**config.mk**
```make
export PLATFORM = ihp-sg13g2
export DESIGN_NAME = rr_req_queue_bank_flat
export DESIGN_NICKNAME = d
export VERILOG_FILES = /design/src/rtl/rr_req_queue_bank_if.sv /design/src/rtl/rr_req_queue_bank.sv /design/src/flat_wrapper.sv
export SDC_FILE = /design/constraint.sdc
export NUM_CORES = 1
export LEC_CHECK = 0
export BUFFER_PORTS_ARGS = -buffer_cell sg13g2_buf_2
export CAP_MARGIN = 5
export CORE_AREA = 35 35 243 246
export DETAILED_ROUTE_END_ITERATION = 7
export DIE_AREA = 0 0 278 281
export GPL_TIMING_DRIVEN = 0
export PLACE_DENSITY = 0.51
export RECOVER_POWER = 25
export SYNTH_ARGS = -nofsm -noshare
export SYNTH_HDL_FRONTEND = slang
export SYNTH_SLANG_ARGS = --single-unit
```
**constraint.sdc**
```tcl
create_clock -name clk -period 1.7 [get_ports clk]
set_input_delay 0 -clock clk [delete_from_list [all_inputs] [get_ports clk]]
set_output_delay 0 -clock clk [all_outputs]
set_load 0.02 [all_outputs]
```
**src/rtl/rr_req_queue_bank_if.sv**
```systemverilog
// Bundle between the client ports, the round-robin arbiter and the shared output channel.
// The master drives pushes, grants and out_ready; the slave is the queue bank.
interface rr_req_queue_bank_if #(
    parameter int N = 4,
    parameter int W = 8
);
    localparam int IDW = $clog2(N);

    logic [N-1:0]   push;
    logic [N*W-1:0] push_data;
    logic [N-1:0]   full;
    logic [N-1:0]   req;
    logic [N-1:0]   grant;
    logic           out_valid;
    logic [W-1:0]   out_data;
    logic [IDW-1:0] out_id;
    logic           out_ready;
    logic [N-1:0]   overflow_err;
    logic           grant_err;

    modport master (
        output push, push_data, grant, out_ready,
        input  full, req, out_valid, out_data, out_id, overflow_err, grant_err
    );

    modport slave (
        input  push, push_data, grant, out_ready,
        output full, req, out_valid, out_data, out_id, overflow_err, grant_err
    );
endinterface

```
**src/rtl/rr_req_queue_bank.sv**
```systemverilog
// Per-client request FIFOs feeding a round-robin arbiter; granted head goes to one registered output.
// Grant-to-out_valid latency 1 cycle; out_ready low holds the output slot and stalls all pops.
module rr_req_queue_bank #(
    parameter  int N     = 4,
    parameter  int W     = 8,
    parameter  int DEPTH = 4,
    localparam int IDW   = $clog2(N)
) (
    input  logic              clk,
    input  logic              reset,
    rr_req_queue_bank_if.slave bus
);
    localparam int PW = $clog2(DEPTH);
    localparam int CW = $clog2(DEPTH + 1);
    localparam logic [CW-1:0] FULL_CNT = CW'(DEPTH);

    logic [W-1:0]  mem    [N][DEPTH];
    logic [PW-1:0] wr_ptr [N];
    logic [PW-1:0] rd_ptr [N];
    logic [CW-1:0] count  [N];

    logic [N-1:0]   req_vec;
    logic [N-1:0]   full_vec;
    logic [N-1:0]   push_ok;
    logic [N-1:0]   pop_vec;
    logic [IDW-1:0] pop_idx;
    logic           slot_free;
    logic           multi_hot;
    logic           grant_bad;
    logic           pop_vld;

    always_comb begin
        for (int i = 0; i < N; i++) begin
            req_vec[i]  = (count[i] != '0);
            full_vec[i] = (count[i] == FULL_CNT);
        end
    end

    assign bus.req  = req_vec;
    assign bus.full = full_vec;

    assign slot_free = !bus.out_valid || bus.out_ready;
    assign multi_hot = (bus.grant & (bus.grant - 1'b1)) != '0;
    // A one-hot grant to an empty client is caught by the same term that blocks its pop.
    assign grant_bad = multi_hot || ((bus.grant & ~req_vec) != '0);
    assign pop_vld   = (bus.grant != '0) && !grant_bad && slot_free;
    assign pop_vec   = pop_vld ? bus.grant : '0;

    always_comb begin
        pop_idx = '0;
        for (int i = 0; i < N; i++) begin
            if (bus.grant[i]) pop_idx = IDW'(i);
        end
    end

    // A full FIFO still accepts when its head leaves on the same edge.
    always_comb begin
        for (int i = 0; i < N; i++) begin
            push_ok[i] = bus.push[i] && (!full_vec[i] || pop_vec[i]);
        end
    end

    always_ff @(posedge clk) begin
        for (int i = 0; i < N; i++) begin
            if (push_ok[i]) mem[i][wr_ptr[i]] <= bus.push_data[i*W +: W];
        end
    end

    always_ff @(posedge clk or posedge reset) begin
        if (reset) begin
            for (int i = 0; i < N; i++) begin
                wr_ptr[i] <= '0;
                rd_ptr[i] <= '0;
                count[i]  <= '0;
            end
        end else begin
            for (int i = 0; i < N; i++) begin
                if (push_ok[i]) wr_ptr[i] <= wr_ptr[i] + 1'b1;
                if (pop_vec[i]) rd_ptr[i] <= rd_ptr[i] + 1'b1;
                case ({push_ok[i], pop_vec[i]})
                    2'b10:   count[i] <= count[i] + 1'b1;
                    2'b01:   count[i] <= count[i] - 1'b1;
                    default: count[i] <= count[i];
                endcase
            end
        end
    end

    always_ff @(posedge clk or posedge reset) begin
        if (reset) begin
            bus.out_valid <= 1'b0;
            bus.out_data  <= '0;
            bus.out_id    <= '0;
        end else if (slot_free) begin
            bus.out_valid <= pop_vld;
            if (pop_vld) begin
                bus.out_data <= mem[pop_idx][rd_ptr[pop_idx]];
                bus.out_id   <= pop_idx;
            end
        end
    end

    always_ff @(posedge clk or posedge reset) begin
        if (reset) begin
            bus.overflow_err <= '0;
            bus.grant_err    <= 1'b0;
        end else begin
            bus.overflow_err <= bus.overflow_err | (bus.push & ~push_ok);
            bus.grant_err    <= bus.grant_err | ((bus.grant != '0) && grant_bad);
        end
    end
endmodule

```
**src/flat_wrapper.sv**
```systemverilog
// flat-port wrapper written by rule: the top's interface ports become plain ports
module rr_req_queue_bank_flat 
#(
    parameter  int N     = 4,
    parameter  int W     = 8,
    parameter  int DEPTH = 4,
    localparam int IDW   = $clog2(N)
)
  (clk, reset, bus_push, bus_push_data, bus_grant, bus_out_ready, bus_full, bus_req, bus_out_valid, bus_out_data, bus_out_id, bus_overflow_err, bus_grant_err);
  rr_req_queue_bank_if #(.N(N), .W(W)) bus_i ();
  input  logic clk;
  input  logic reset;
  input wire logic [$bits(bus_i.push)-1:0] bus_push;
  input wire logic [$bits(bus_i.push_data)-1:0] bus_push_data;
  input wire logic [$bits(bus_i.grant)-1:0] bus_grant;
  input wire logic [$bits(bus_i.out_ready)-1:0] bus_out_ready;
  output wire logic [$bits(bus_i.full)-1:0] bus_full;
  output wire logic [$bits(bus_i.req)-1:0] bus_req;
  output wire logic [$bits(bus_i.out_valid)-1:0] bus_out_valid;
  output wire logic [$bits(bus_i.out_data)-1:0] bus_out_data;
  output wire logic [$bits(bus_i.out_id)-1:0] bus_out_id;
  output wire logic [$bits(bus_i.overflow_err)-1:0] bus_overflow_err;
  output wire logic [$bits(bus_i.grant_err)-1:0] bus_grant_err;
  assign bus_i.push = bus_push;
  assign bus_i.push_data = bus_push_data;
  assign bus_i.grant = bus_grant;
  assign bus_i.out_ready = bus_out_ready;
  assign bus_full = bus_i.full;
  assign bus_req = bus_i.req;
  assign bus_out_valid = bus_i.out_valid;
  assign bus_out_data = bus_i.out_data;
  assign bus_out_id = bus_i.out_id;
  assign bus_overflow_err = bus_i.overflow_err;
  assign bus_grant_err = bus_i.grant_err;
  rr_req_queue_bank #(.N(N), .W(W), .DEPTH(DEPTH)) u_core (.clk(clk), .reset(reset), .bus(bus_i));
endmodule
```
=== Yosys cells after proc, flatten, opt, wreduce, memory -nomap -nowiden ===
Memory sizes are Yosys's and may differ from the RTL's.
Index checks and enable logic that the tools add are counted.

* Mux-type cells: 30
* Magnitude comparators: 10
* Bitwise logic cells: 13
* Add/subtract/negate cells: 17
* Equality and inequality tests: 12
* Reduce and logical (&&, ||, !) cells: 35

{| class="wikitable"
|+ Operators with widths
! kind !! count
|-
| two-way mux 32 bit || 4
|-
| demux 8 bit (select 2 bit) || 4
|-
| two-way mux 8 bit || 6
|-
| case mux 3 bit (2 select lines) || 4
|-
| greater-or-equal comparator 3 bit, second input constant || 6
|-
| NOT 2 -> 3 bit || 6
|-
| adder 2 x 1 -> 2 bit, second input constant || 8
|-
| binary-select mux 8 bit (select 2 bit) || 1
|-
| adder 3 x 1 -> 3 bit, second input constant || 4
|-
| AND 4 bit || 3
|-
| == test 3 bit, second input constant || 4
|-
| less-than comparator 3 x 1 -> 1 bit, second input constant || 4
|-
| nonzero test 3 bit || 4
|-
| nonzero test 4 bit || 3
|-
| subtractor 3 x 1 -> 3 bit, second input constant || 4
|-
| logical AND 1 bit || 11
|-
| == test 2 x 1 -> 1 bit, second input constant || 4
|-
| == test 2 bit, second input constant || 4
|-
| two-way mux 2 bit || 4
|-
| NOT 4 bit || 2
|-
| nonzero test 2 bit || 4
|-
| zero test 1 bit || 6
|-
| logical OR 1 bit || 6
|-
| two-way mux 1 bit || 5
|-
| 6 further kinds || 6
|}

* Memories kept: 1
* Output and inout bits: 24
* RAM bits: 128
* Bits in registers: 44
* Word-level logic and storage cells: 135
* Bits of input ports: 43

{| class="wikitable"
|+ Memory list
! memory !! words !! width !! read ports !! clocked after Yosys merged registers in !! write ports !! RTL line !! RTL
|-
| u_core.mem || 4 || 32 || 1 || 0 || 4 || rr_req_queue_bank.sv:17 || <nowiki>logic [W-1:0] mem [N][DEPTH];</nowiki>
|}

=== Logic depth before layout (Yosys ltp) ===
Gate-level depths: netlist (run 1).

* Depth in word-level cells: 14
* Gate-level depth with buffers: 11

=== Worst setup path before layout (run 1) ===
OpenSTA, ideal clock, no wires.

* Kind: flip-flop to flip-flop
* Start point: register u_core.count[3] (netlist bit)
* End point: memory u_core.mem[3][18] (netlist bit)
* Period minus slack after synthesis: 1,431 ps
* Cell stages (with the launch flop): 12
* Arrival time: 1,310 ps
* Library setup time: 122 ps
* Path slack: 269 ps
* Cells stage by stage: dfrbpq_1 > buf_4 > nor3_2 > o21ai_1 > a21o_1 > buf_8 > nand3_1 > buf_4 > nand2_2 > and4_1 > buf_8 > mux2_1

{| class="wikitable"
|+ RTL lines
! element !! RTL line !! RTL
|-
| start: declaration || rr_req_queue_bank.sv:20 || <nowiki>logic [CW-1:0] count [N];</nowiki>
|-
| start signal: indexed assignment || rr_req_queue_bank.sv:81 || <nowiki>2'b10: count[i] <= count[i] + 1'b1;</nowiki>
|-
| start signal: indexed assignment || rr_req_queue_bank.sv:82 || <nowiki>2'b01: count[i] <= count[i] - 1'b1;</nowiki>
|-
| start signal: indexed assignment || rr_req_queue_bank.sv:83 || <nowiki>default: count[i] <= count[i];</nowiki>
|-
| end: declaration || rr_req_queue_bank.sv:17 ||
|}

==> results of run 1 <==
## logic make-up (layout without fill, tap and decap cells)
logic type             count (synthesis)  after routing  share of synthesized area, %
AND/OR/NAND/NOR                      135            135                          8.11
flip-flops                           172            172                          56.7
AO/OA/AOI/OAI                         58             58                          4.16
multiplexers                         172            172                          24.2
XOR/XNOR                              23             23                          2.24
other                                  1            128                        0.0488
buffers and inverters                 69            260                          4.58
## per-layer routing
layer / track usage, % / vias up / wire length [µm]
Metal5: 0 / - / 0
Metal4: 0 / 0 / 102
Metal3: 8.62 / 22 / 14000
Metal2: 12.0 / 2404 / 15900
Metal1: - / 2892 / -
## synth_stat cells, types with 6 or more instances
master      n
nand2_1    26
a21o_1      8
nand3_1     8
buf_4      15
nand2b_1   16
xnor2_1    17
a22oi_1    17
mux2_1    148
nor2_1     25
buf_1      13
inv_1      21
nor3_1     11
xor2_1      6
buf_2      15
nor2b_1     9
nand4_1     7
dfrbpq_1  172
mux4_1     24
o21ai_1    16
and2_1     13
or2_1       6
a21oi_1    11
## stage by stage
step	utilization [%]	hold WS, ns
6_report	43.7	0.0857
5_1_grt	43.7	0.102
4_1_cts	43.4	0.00641
3_5_place_dp	38.2	0.223
3_3_place_gp	37.9	0.222
2_1_floorplan	-	0.125
## final cells by class
cell class / instances / area, µm² / area share (%)
plain buffers: 47 / 610 / 3.23
flip-flops and latches: 172 / 8430 / 44.7
inverters: 21 / 114 / 0.606
clock buffers: 49 / 1500 / 7.97
tie cells: 128 / 929 / 4.92
clock inverters: 12 / 65.3 / 0.346
repair buffers: 131 / 1440 / 7.65
multi-input cells: 388 / 5780 / 30.6
## worst register-to-register path: cells and delay by family, from the launching register on
kind            cells  stage delay (ns)
simple gates        4             0.38
flops               1             0.19
mux                 1             0.17
compound gates      2             0.35
buf+inv             4             0.38
## power groups by stage
stage / sequential (W) / clock, W / combinational (W)
after detailed placement: 0.00900 / 0 / 0.00399
after CTS: 0.00899 / 0.00421 / 0.00407
after global placement: 0.00900 / 0 / 0.00392
after global routing: 0.00913 / 0.00440 / 0.00443
after floorplan: 0.00882 / 0 / 0.00296
final: 0.00896 / 0.00415 / 0.00403
## state kept, by name, summed over array words and instances (netlist names)
signal                   count
u_core.wr_ptr                8
u_core.bus.out_valid         1
u_core.bus.grant_err         1
u_core.count                12
u_core.rd_ptr                8
u_core.bus.overflow_err      4
u_core.bus.out_data          8
u_core.mem                 128
u_core.bus.out_id            2
## worst paths after layout
kind | endpoint | slack (ns) | from
worst max-delay path | u_core.mem[2][22] | 0.13 | u_core.count[3]
worst min register to register | u_core.rd_ptr[7] | 0.27 | u_core.rd_ptr[7]
max in group asynchronous | u_core.wr_ptr[7] | 0.49 | reset
worst max register to register | u_core.mem[2][22] | 0.13 | u_core.count[3]
worst min-delay path | u_core.rd_ptr[4] | 0.09 | bus_grant[2]
min in group asynchronous | u_core.count[11] | 0.30 | reset
## repair_timing
action                                  CTS  global route
hold buffers                             41             0
pin swaps                                 0            11
gates cloned                              0             0
endpoints found under the setup margin    8            92
setup buffers                             1             9
endpoints found under the hold margin   147             0
resized for setup                         9            12
==> qor.txt, run 1 <==
status -> finished, violations left
failing checks -> max-fanout violations
critical path's top delay family -> buffers and inverters
Hold Fails Final Rpt -> 0
Crit-path slowest cell -> and4_1
fraction of layout cells with a size suffix above 1 -> 15.3%
Post-route DRC -> 0
most frequent CP cell -> buf_8
dominant synthesized flop cell -> dfrbpq_1
switching pwr -> 0.00372 W
critical-path cell list -> buf_8 > nor3_2 > o21ai_1 > a21o_1 > buf_8 > nand3_1 > buf_4 > nand2_2 > and4_1 > buf_8 > mux2_1
final-report setup violation count -> 0
WP buf/inv -> 4
row cnt -> 55
critical path peak fanout -> 8
clock power share -> 24.2%
Routed WL per cell -> 31.6 µm
top cell type's share of synthesized area -> 56.7%
Register-to-Register Path Depth -> 11
RSZ-0062 raised after global routing -> no
Num CTS Buffers -> 49
Setup Skew -> 0.00484 ns
Sw Share -> 21.7%
initial antenna violation count -> 0
Avg Synthesized Cell Area -> 23.6 µm²
Starting Density -> 34.4%
dpl cell area -> 16500 µm²
Layout Nets -> 981
HPWL after DPL -> 22.5 mm
die extent in x -> 278 µm
hold path cells -> 6
Pleak -> 1660 nW
combinational fraction of design power -> 23.5%
GRT Overall Usage -> 5.09%
number of global-route vias before repair -> 5898
crit end category -> register
fillers -> 2529
#FFs+latches synth -> 172
warnings from Yosys -> 1
Root Driver -> buf_8
MaxCap Viol Count -> 0
fin cells -> 948
Die Area -> 78100 µm²
hold crit path type -> in2reg
number of gates on the worst path with buffers counted -> 11
Final GP Congestion -> 0.499
WL final -> 30.0 mm
Worst Tran Pin Value -> 0.367 ns
crit path kind -> reg2reg
Pre-antenna DRT Iters -> 4
CTS tree -> built
maximum vdd drop -> 9.69 mV
port buffer count -> 63
setup_tns -> 0 ns
dpl ws -> -0.518 ns
PnR Total Power -> 0.0171 W
Vias -> 5318
register share of total power -> 52.3%
commonest non-fill, non-tap cell in the layout -> dfrbpq_1
post-route cell area -> 18900 µm²
CTS Buffer Depth -> 3
first-pass GRT wire length -> 44.2 mm
CTS Sinks -> 172
die height -> 281 µm
grt total ovfl -> 0
tap cells -> 0
pin count of the biggest net entering global routing -> 17
routed vias/inst -> 5.61
Setup crit start kind -> register
DR iter-0 viols -> 139
final worst-path cycle share -> 92.5%
cell area after synthesis -> 14900 µm²
max frequency -> 0.636 GHz
antenna violation net count after detailed routing -> 0
most frequent cells in the layout -> dfrbpq_1, mux2_1, tiehi
Core Area -> 43200 µm²
critical path required time -> 1.95 ns
Skew-Pair Late Insertion Delay -> 0.37 ns
Mapped Cells -> 630
internal power -> 0.0134 W
pwr dens -> 908 nW/µm²
Slew Limit Headroom -> 85.4%
max-fanout violation count -> 1
Area Overhead vs Synth -> 26.9%
final worst slack -> 0.128 ns
dpl cells -> 837
I/O Pins -> 67
ANT cells -> 0
clk slew on worst S/H paths -> 0.03 ns
count of different cell masters after synthesis -> 34
largest area contributor in the netlist -> dfrbpq_1
Synth area leaders -> dfrbpq_1, mux2_1, mux4_1, xnor2_1, buf_4
Final Slew Violations -> 0
final worst path period need -> 1.57 ns
worst stage delay on the critical path -> 0.20 ns
CP arrival -> 1.82 ns
Seq/Total Area, Yosys -> 56.7%
H-tree lvl count -> 5
Note: power is estimated with default switching activity, not from simulation.
==> run 2, diff against run 1 <==
Settings changed: CORE_AREA 35 35 243 246 to 35 35 218 221, DIE_AREA 0 0 278 281 to 0 0 253 256, PLACE_DENSITY 0.51 to 0.63.
==> run 2 against run 1 <==
The flow still finishes with violations (max-fanout violations). Count of clock-buffer cells in the layout unchanged. Sequential power increased by 0.6%. Register-to-register slack got worse by 0.07 ns. Routed wire length decreased by 3.8%. Hold slack got worse by 0.052 ns. First-iteration DRC count increased by 37%. Global-route usage increased by 0.82 points. Sequential share of layout area about the same.
==> qor.txt, run 2 (synthesized netlist as in run 1, its figures left out) <==
commonest non-fill, non-tap cell in the layout -> dfrbpq_1
max frequency -> 0.609 GHz (-4.3%)
crit path kind -> reg2reg
critical path required time -> 1.94 ns (about the same)
final worst path period need -> 1.64 ns (+0.0699 ns)
row cnt -> 48 (-13%)
WP buf/inv -> 13 (+9)
Pre-antenna DRT Iters -> 4 (unchanged)
CTS tree -> built
Vias -> 5443 (+2.4%)
dpl cell area -> 16500 µm² (about the same)
final-report setup violation count -> 0 (unchanged)
most frequent cells in the layout -> dfrbpq_1, mux2_1, tiehi
CP arrival -> 1.88 ns (+0.06 ns)
crit end category -> register
Slew Limit Headroom -> 81.2% (-4.1 points)
Num CTS Buffers -> 49 (unchanged)
most frequent CP cell -> buf_1
CP startpoint -> u_core.count[3]
ANT cells -> 0 (unchanged)
worst stage delay on the critical path -> 0.18 ns (-0.02 ns)
Register-to-Register Path Depth -> 18 (+7)
WL final -> 28.8 mm (-3.8%)
critical path's top delay family -> buffers and inverters
I/O Pins -> 67 (unchanged)
Metal3 wire len -> 12.8 mm (-8.4%)
Metal4 wire len -> 423 µm (+310%)
GRT Overall Usage -> 5.91% (+0.82 points)
routed vias/inst -> 5.72 (+1.9%)
Pleak -> 1040 nW (-37%)
fin util -> 56.8% (+13 points)
Core Area -> 33200 µm² (-23%)
post-route cell area -> 18900 µm² (-0.11%)
Final Slew Violations -> 0 (unchanged)
failing checks -> max-fanout violations
grt total ovfl -> 0 (unchanged)
R2R Setup Slk -> 0.06 ns (-0.07 ns)
hold crit path type -> in2reg
number of gates on the worst path with buffers counted -> 18 (+7)
pin count of the biggest net entering global routing -> 17 (unchanged)
Setup crit start kind -> register
initial antenna violation count -> 0 (unchanged)
critical path peak fanout -> 6 (-2)
die height -> 256 µm (-8.9%)
Hold Fails Final Rpt -> 0 (unchanged)
Crit-path slowest cell -> o21ai_1
fillers -> 1693 (-33%)
die extent in x -> 253 µm (-9.0%)
Critical R2R Launch -> u_core.count[3]
pwr dens -> 910 nW/µm² (+0.21%)
Worst Tran Pin Value -> 0.471 ns (+0.103 ns)
critical-path cell list -> buf_4 > nor3_2 > o21ai_1 > buf_1 > buf_1 > buf_1 > buf_1 > buf_1 > buf_1 > buf_1 > buf_1 > buf_1 > buf_1 > buf_1 > buf_1 > nand2b_1 > o21ai_1 > nand3b_1
CTS Buffer Depth -> 3 (unchanged)
DRT Metal2 WL -> 15.6 mm (-1.8%)
CTS Sinks -> 172 (unchanged)
max reg flops -> 128 (unchanged)
H-tree lvl count -> 5 (unchanged)
Layout Nets -> 985 (+0.41%)
Setup Skew -> 0.00467 ns (-0.000172 ns)
Skew-Pair Late Insertion Delay -> 0.37 ns (about the same)
Area Overhead vs Synth -> 26.8%
antenna violation net count after detailed routing -> 0 (unchanged)
Root Driver -> buf_8
tap cells -> 0 (unchanged)
status -> finished, violations left
MaxCap Viol Count -> 0 (unchanged)
Routed WL per cell -> 30.3 µm (-4.2%)
Die Area -> 64800 µm² (-17%)
Starting Density -> 44.8% (+10 points)
Post-route DRC -> 0 (unchanged)
maximum vdd drop -> 17.7 mV (+83%)
final worst-path cycle share -> 96.6% (+4.1 points)
RR Endpoint -> u_core.bus.grant_err
number of global-route vias before repair -> 6036 (+2.3%)
max-fanout violation count -> 1 (unchanged)
HPWL after DPL -> 22.1 mm (-2.0%)
clk slew on worst S/H paths -> 0.03 ns (about the same)
port buffer count -> 63 (unchanged)
DR iter-0 viols -> 190 (+37%)
Final GP Congestion -> 0.500 (+0.26%)
Critical Path End -> u_core.bus.grant_err
first-pass GRT wire length -> 43.8 mm (-1.0%)
fraction of layout cells with a size suffix above 1 -> 15.4% (+0.15 points)
[run 2: changes by cell type in the layout (fill, tap and decap cells not counted), sizes merged]
cell / previous run / this run
buf: 186 / 190
[run 2: layer usage]
layer	up-vias	share of wire (%)	global-route usage [%]
Metal5	-	0	0
Metal4	0	1.5	0.0397
Metal3	64	44	9.65
Metal2	2482	54	14.4
Metal1	2897	-	-
[run 2: area by class of cell]
| cell class | count | area [µm²] | share of cell area (%) |
|---|---|---|---|
| Inverter | 21 | 114 | 0.606 |
| Timing Repair Buffer | 135 | 1480 | 7.86 |
| Clock inverter | 12 | 65.3 | 0.346 |
| Multi-Input combinational cell | 388 | 5770 | 30.6 |
| Buffer | 47 | 559 | 2.96 |
| Clock buffer | 49 | 1500 | 7.98 |
| Sequential cell | 172 | 8430 | 44.7 |
| Tie cell | 128 | 929 | 4.93 |
[run 2: worst reg2reg max path, delay by kind of cell, from the launching register on]
family	cells	stage delay, ns
buffers and inverters	13	0.91
and+or+nand+nor	3	0.19
AOI/OAI and AO/OA	2	0.23
DFF	1	0.17
[run 2: worst min path at each step]
stage	slack, ns	endpoint	cells after the start	startpoint
detailed placement	0.22	u_core.mem[1][6]	2	bus_push_data[14]
finish	0.03	u_core.bus.grant_err	6	bus_grant[1]
global route	0.04	u_core.bus.grant_err	6	bus_grant[1]
CTS	0.01	u_core.bus.grant_err	6	bus_grant[1]
floorplan	0.12	u_core.wr_ptr[4]	2	bus_push[1]
global placement	0.21	u_core.mem[1][1]	2	bus_push_data[9]
[run 2: per-stage QoR]
step / setup TNS [ns] / power [W] / std cells / worst slack [ns] / hold WS, ns
finish: 0 / 0.0172 / 952 / 0.0580 / 0.0335
global placement: 0 / 0.0128 / 820 / 0.0567 / 0.215
detailed placement: -2.72 / 0.0130 / 838 / -0.393 / 0.221
floorplan: 0 / 0.0118 / 757 / 0.269 / 0.125
global route: -1.11 / 0.0179 / 952 / -0.0620 / 0.0422
CTS: 0 / 0.0172 / 940 / 0.0239 / 0.0145
[run 2: what timing repair did]
item	CTS	global route
hold buffers	41	0
endpoints found under the hold margin	146	0
pin swaps	0	3
setup buffers	1	12
resized for setup	7	5
cloned	0	0
endpoints found under the setup margin	7	61
[run 2: report_power, final]
| part | internal [W] | switching (W) |
|---|---|---|
| clock network | 0.00281 | 0.00132 |
| registers | 0.00822 | 0.000787 |
| logic | 0.00236 | 0.00165 |
==> run 3, diff against run 2 <==
Settings changed: CORE_AREA 35 35 218 221 to 35 35 209 212, DIE_AREA 0 0 253 256 to 0 0 244 247, PLACE_DENSITY 0.63 to 0.69.
==> run 3 against run 2 <==
The run still ends with max-fanout violations unresolved. Flip-flop and latch count unchanged. Clock skew fell by 0.0011 ns. Combinational power is 1% higher. Clock power about the same. Maximum frequency is 3.6% higher. Worst setup slack better by 0.057 ns. Routed wire length up 1.9%. Count of clock-buffer cells in the layout stayed put. Critical path depth down 11. Final area is essentially flat.
==> qor.txt, run 3 (synthesized netlist as in run 1, its figures left out) <==
status -> finished, violations left
failing checks -> max-fanout violations
MaxCap Viol Count -> 0 (unchanged)
register share of total power -> 52.3% (-0.2 points)
Setup crit start kind -> register
combinational fraction of design power -> 23.7% (+0.3 points)
PnR Total Power -> 0.0172 W (+0.35%)
Final Slew Violations -> 0 (unchanged)
crit path kind -> reg2reg
CTS tree -> built
CTS Sinks -> 172 (unchanged)
dpl cells -> 838 (unchanged)
Post-route DRC -> 0 (unchanged)
port buffer count -> 63 (unchanged)
Slew Limit Headroom -> 84.8% (+3.5 points)
pin count of the biggest net entering global routing -> 17 (unchanged)
commonest non-fill, non-tap cell in the layout -> dfrbpq_1
Starting Density -> 49.2% (+4.4 points)
die height -> 247 µm (-3.5%)
tap cells -> 0 (unchanged)
switching pwr -> 0.00380 W (+0.97%)
post-route cell area -> 18900 µm² (about the same)
fin util -> 62.4% (+5.6 points)
internal power -> 0.0134 W (+0.18%)
fin cells -> 948 (-0.42%)
DR iter-0 viols -> 254 (+34%)
hold crit path type -> in2reg
HPWL after DPL -> 22.2 mm (+0.38%)
Skew-Pair Late Insertion Delay -> 0.37 ns (about the same)
Routed WL per cell -> 31.0 µm (+2.3%)
critical path peak fanout -> 3 (-3)
max reg flops -> 128 (unchanged)
number of global-route vias before repair -> 6056 (+0.33%)
WL final -> 29.4 mm (+1.9%)
Vias -> 5514 (+1.3%)
Die Area -> 60300 µm² (-6.9%)
fillers -> 1434 (-15%)
ANT cells -> 0 (unchanged)
I/O Pins -> 67 (unchanged)
Metal3 wire len -> 13.1 mm (+2.1%)
initial antenna violation count -> 0 (unchanged)
RSZ-0062 raised after global routing -> no
Metal4 wire len -> 343 µm (-19%)
max frequency -> 0.631 GHz (+3.6%)
fraction of layout cells with a size suffix above 1 -> 15.7% (+0.28 points)
Setup Skew -> 0.00362 ns (-0.00105 ns)
row cnt -> 46 (-4.2%)
Sw Share -> 22.1% (+0.13 points)
antenna violation net count after detailed routing -> 0 (unchanged)
clk slew on worst S/H paths -> 0.03 ns (about the same)
dpl cell area -> 16500 µm² (unchanged)
Hold Fails Final Rpt -> 0 (unchanged)
pwr dens -> 913 nW/µm² (+0.32%)
R2R Setup Slk -> 0.11 ns (+0.06 ns)
H-tree lvl count -> 5 (unchanged)
crit end category -> register
Pleak -> 864 nW (-17%)
Num CTS Buffers -> 49 (unchanged)
CP arrival -> 1.83 ns (-0.05 ns)
DRT Metal2 WL -> 16.0 mm (+2.2%)
maximum vdd drop -> 8.74 mV (-51%)
setup_tns -> 0 ns (unchanged)
multi-input logic area -> 5780 µm² (+0.13%)
Layout Nets -> 981 (-0.41%)
Area Overhead vs Synth -> 26.8% (about the same)
Core Area -> 30200 µm² (-8.9%)
final worst path period need -> 1.59 ns (-0.0568 ns)
routed vias/inst -> 5.82 (+1.7%)
Pre-antenna DRT Iters -> 4 (unchanged)
die extent in x -> 244 µm (-3.6%)
final-report setup violation count -> 0 (unchanged)
first-pass GRT wire length -> 44.1 mm (+0.87%)
clock power share -> 23.9% (-0.2 points)
Reg area -> 8430 µm² (about the same)
Final GP Congestion -> 0.505 (+0.96%)
Worst Tran Pin Value -> 0.382 ns (-0.0886 ns)
most frequent cells in the layout -> dfrbpq_1, mux2_1, tiehi
critical path required time -> 1.95 ns (about the same)
final worst-path cycle share -> 93.2% (-3.3 points)
Root Driver -> buf_8
grt total ovfl -> 0 (unchanged)
GRT Overall Usage -> 6.46% (+0.56 points)
max-fanout violation count -> 1 (unchanged)
CTS Buffer Depth -> 3 (unchanged)
## run 3: cell count changes in the layout (fill, tap and decap cells not counted)
cell           previous run  this run
buf_1                    53        50
nor3_1                    9         8
buf_4                    16        12
buf_8                    40        44
dlygate4sd3_1            41        40
dfrbpq_2                  1         2
dfrbpq_1                171       170
nor3_2                    3         4
## run 3: routing by layer
layer,vias to the layer above,share of wire [%],track usage (%)
Metal5,-,0,0
Metal4,0,1.2,0.0212
Metal3,64,44,10.5
Metal2,2552,54,15.8
Metal1,2898,-,-
## run 3: final cells by class
type                            instances  share of cell area [%]
Timing Repair Buffer                  132                    7.69
Clock buffer                           49                    7.97
Multi-Input combinational cell        388                    30.6
Tie cell                              128                    4.92
Sequential cell                       172                    44.7
Buffer                                 46                    3.13
Inverter                               21                   0.606
Clock inverter                         12                   0.346
## run 3: final timing paths
path	from	end	cells past startpoint
min reg2reg	u_core.rd_ptr[5]	u_core.rd_ptr[5]	1
min in group asynchronous	reset	u_core.bus.out_data[4]	3
max reg2reg	u_core.count[5]	u_core.bus.grant_err	7
max in group asynchronous	reset	u_core.bus.overflow_err[0]	5
min	bus_grant[1]	u_core.rd_ptr[4]	5
max	u_core.count[5]	u_core.bus.grant_err	7
## run 3: power groups by stage
stage               registers [W]  logic (W)  clock network, W
floorplan                 0.00882    0.00296                 0
global placement          0.00892    0.00384                 0
detailed placement        0.00902    0.00398                 0
CTS                       0.00901    0.00407           0.00416
global route              0.00916    0.00441           0.00434
finish                    0.00901    0.00408           0.00412
## run 3: through the flow
stage               setup slack [ns]  hold slack (ns)
finish                         0.115           0.0262
global route                 0.00327           0.0438
CTS                          0.00966           0.0122
detailed placement            -0.495            0.218
global placement              0.0515            0.217
floorplan                      0.269            0.125
## run 3: what timing repair did
action	in CTS	in global routing
resized for setup	8	13
pin swaps	0	8
endpoints found under the setup margin	7	94
hold buffers	40	0
setup buffers	0	11
hold endpoints to repair	143	0
cloned	0	0
## run 3: critical path, stage by stage (launching register included)
cell	delay, ns
dfrbpq_1	0.22
nor3_2	0.06
o21ai_1	0.17
dlygate4sd3_1	0.44
nand2b_1	0.06
o21ai_1	0.05
dlygate4sd3_1	0.40
nand3b_1	0.07
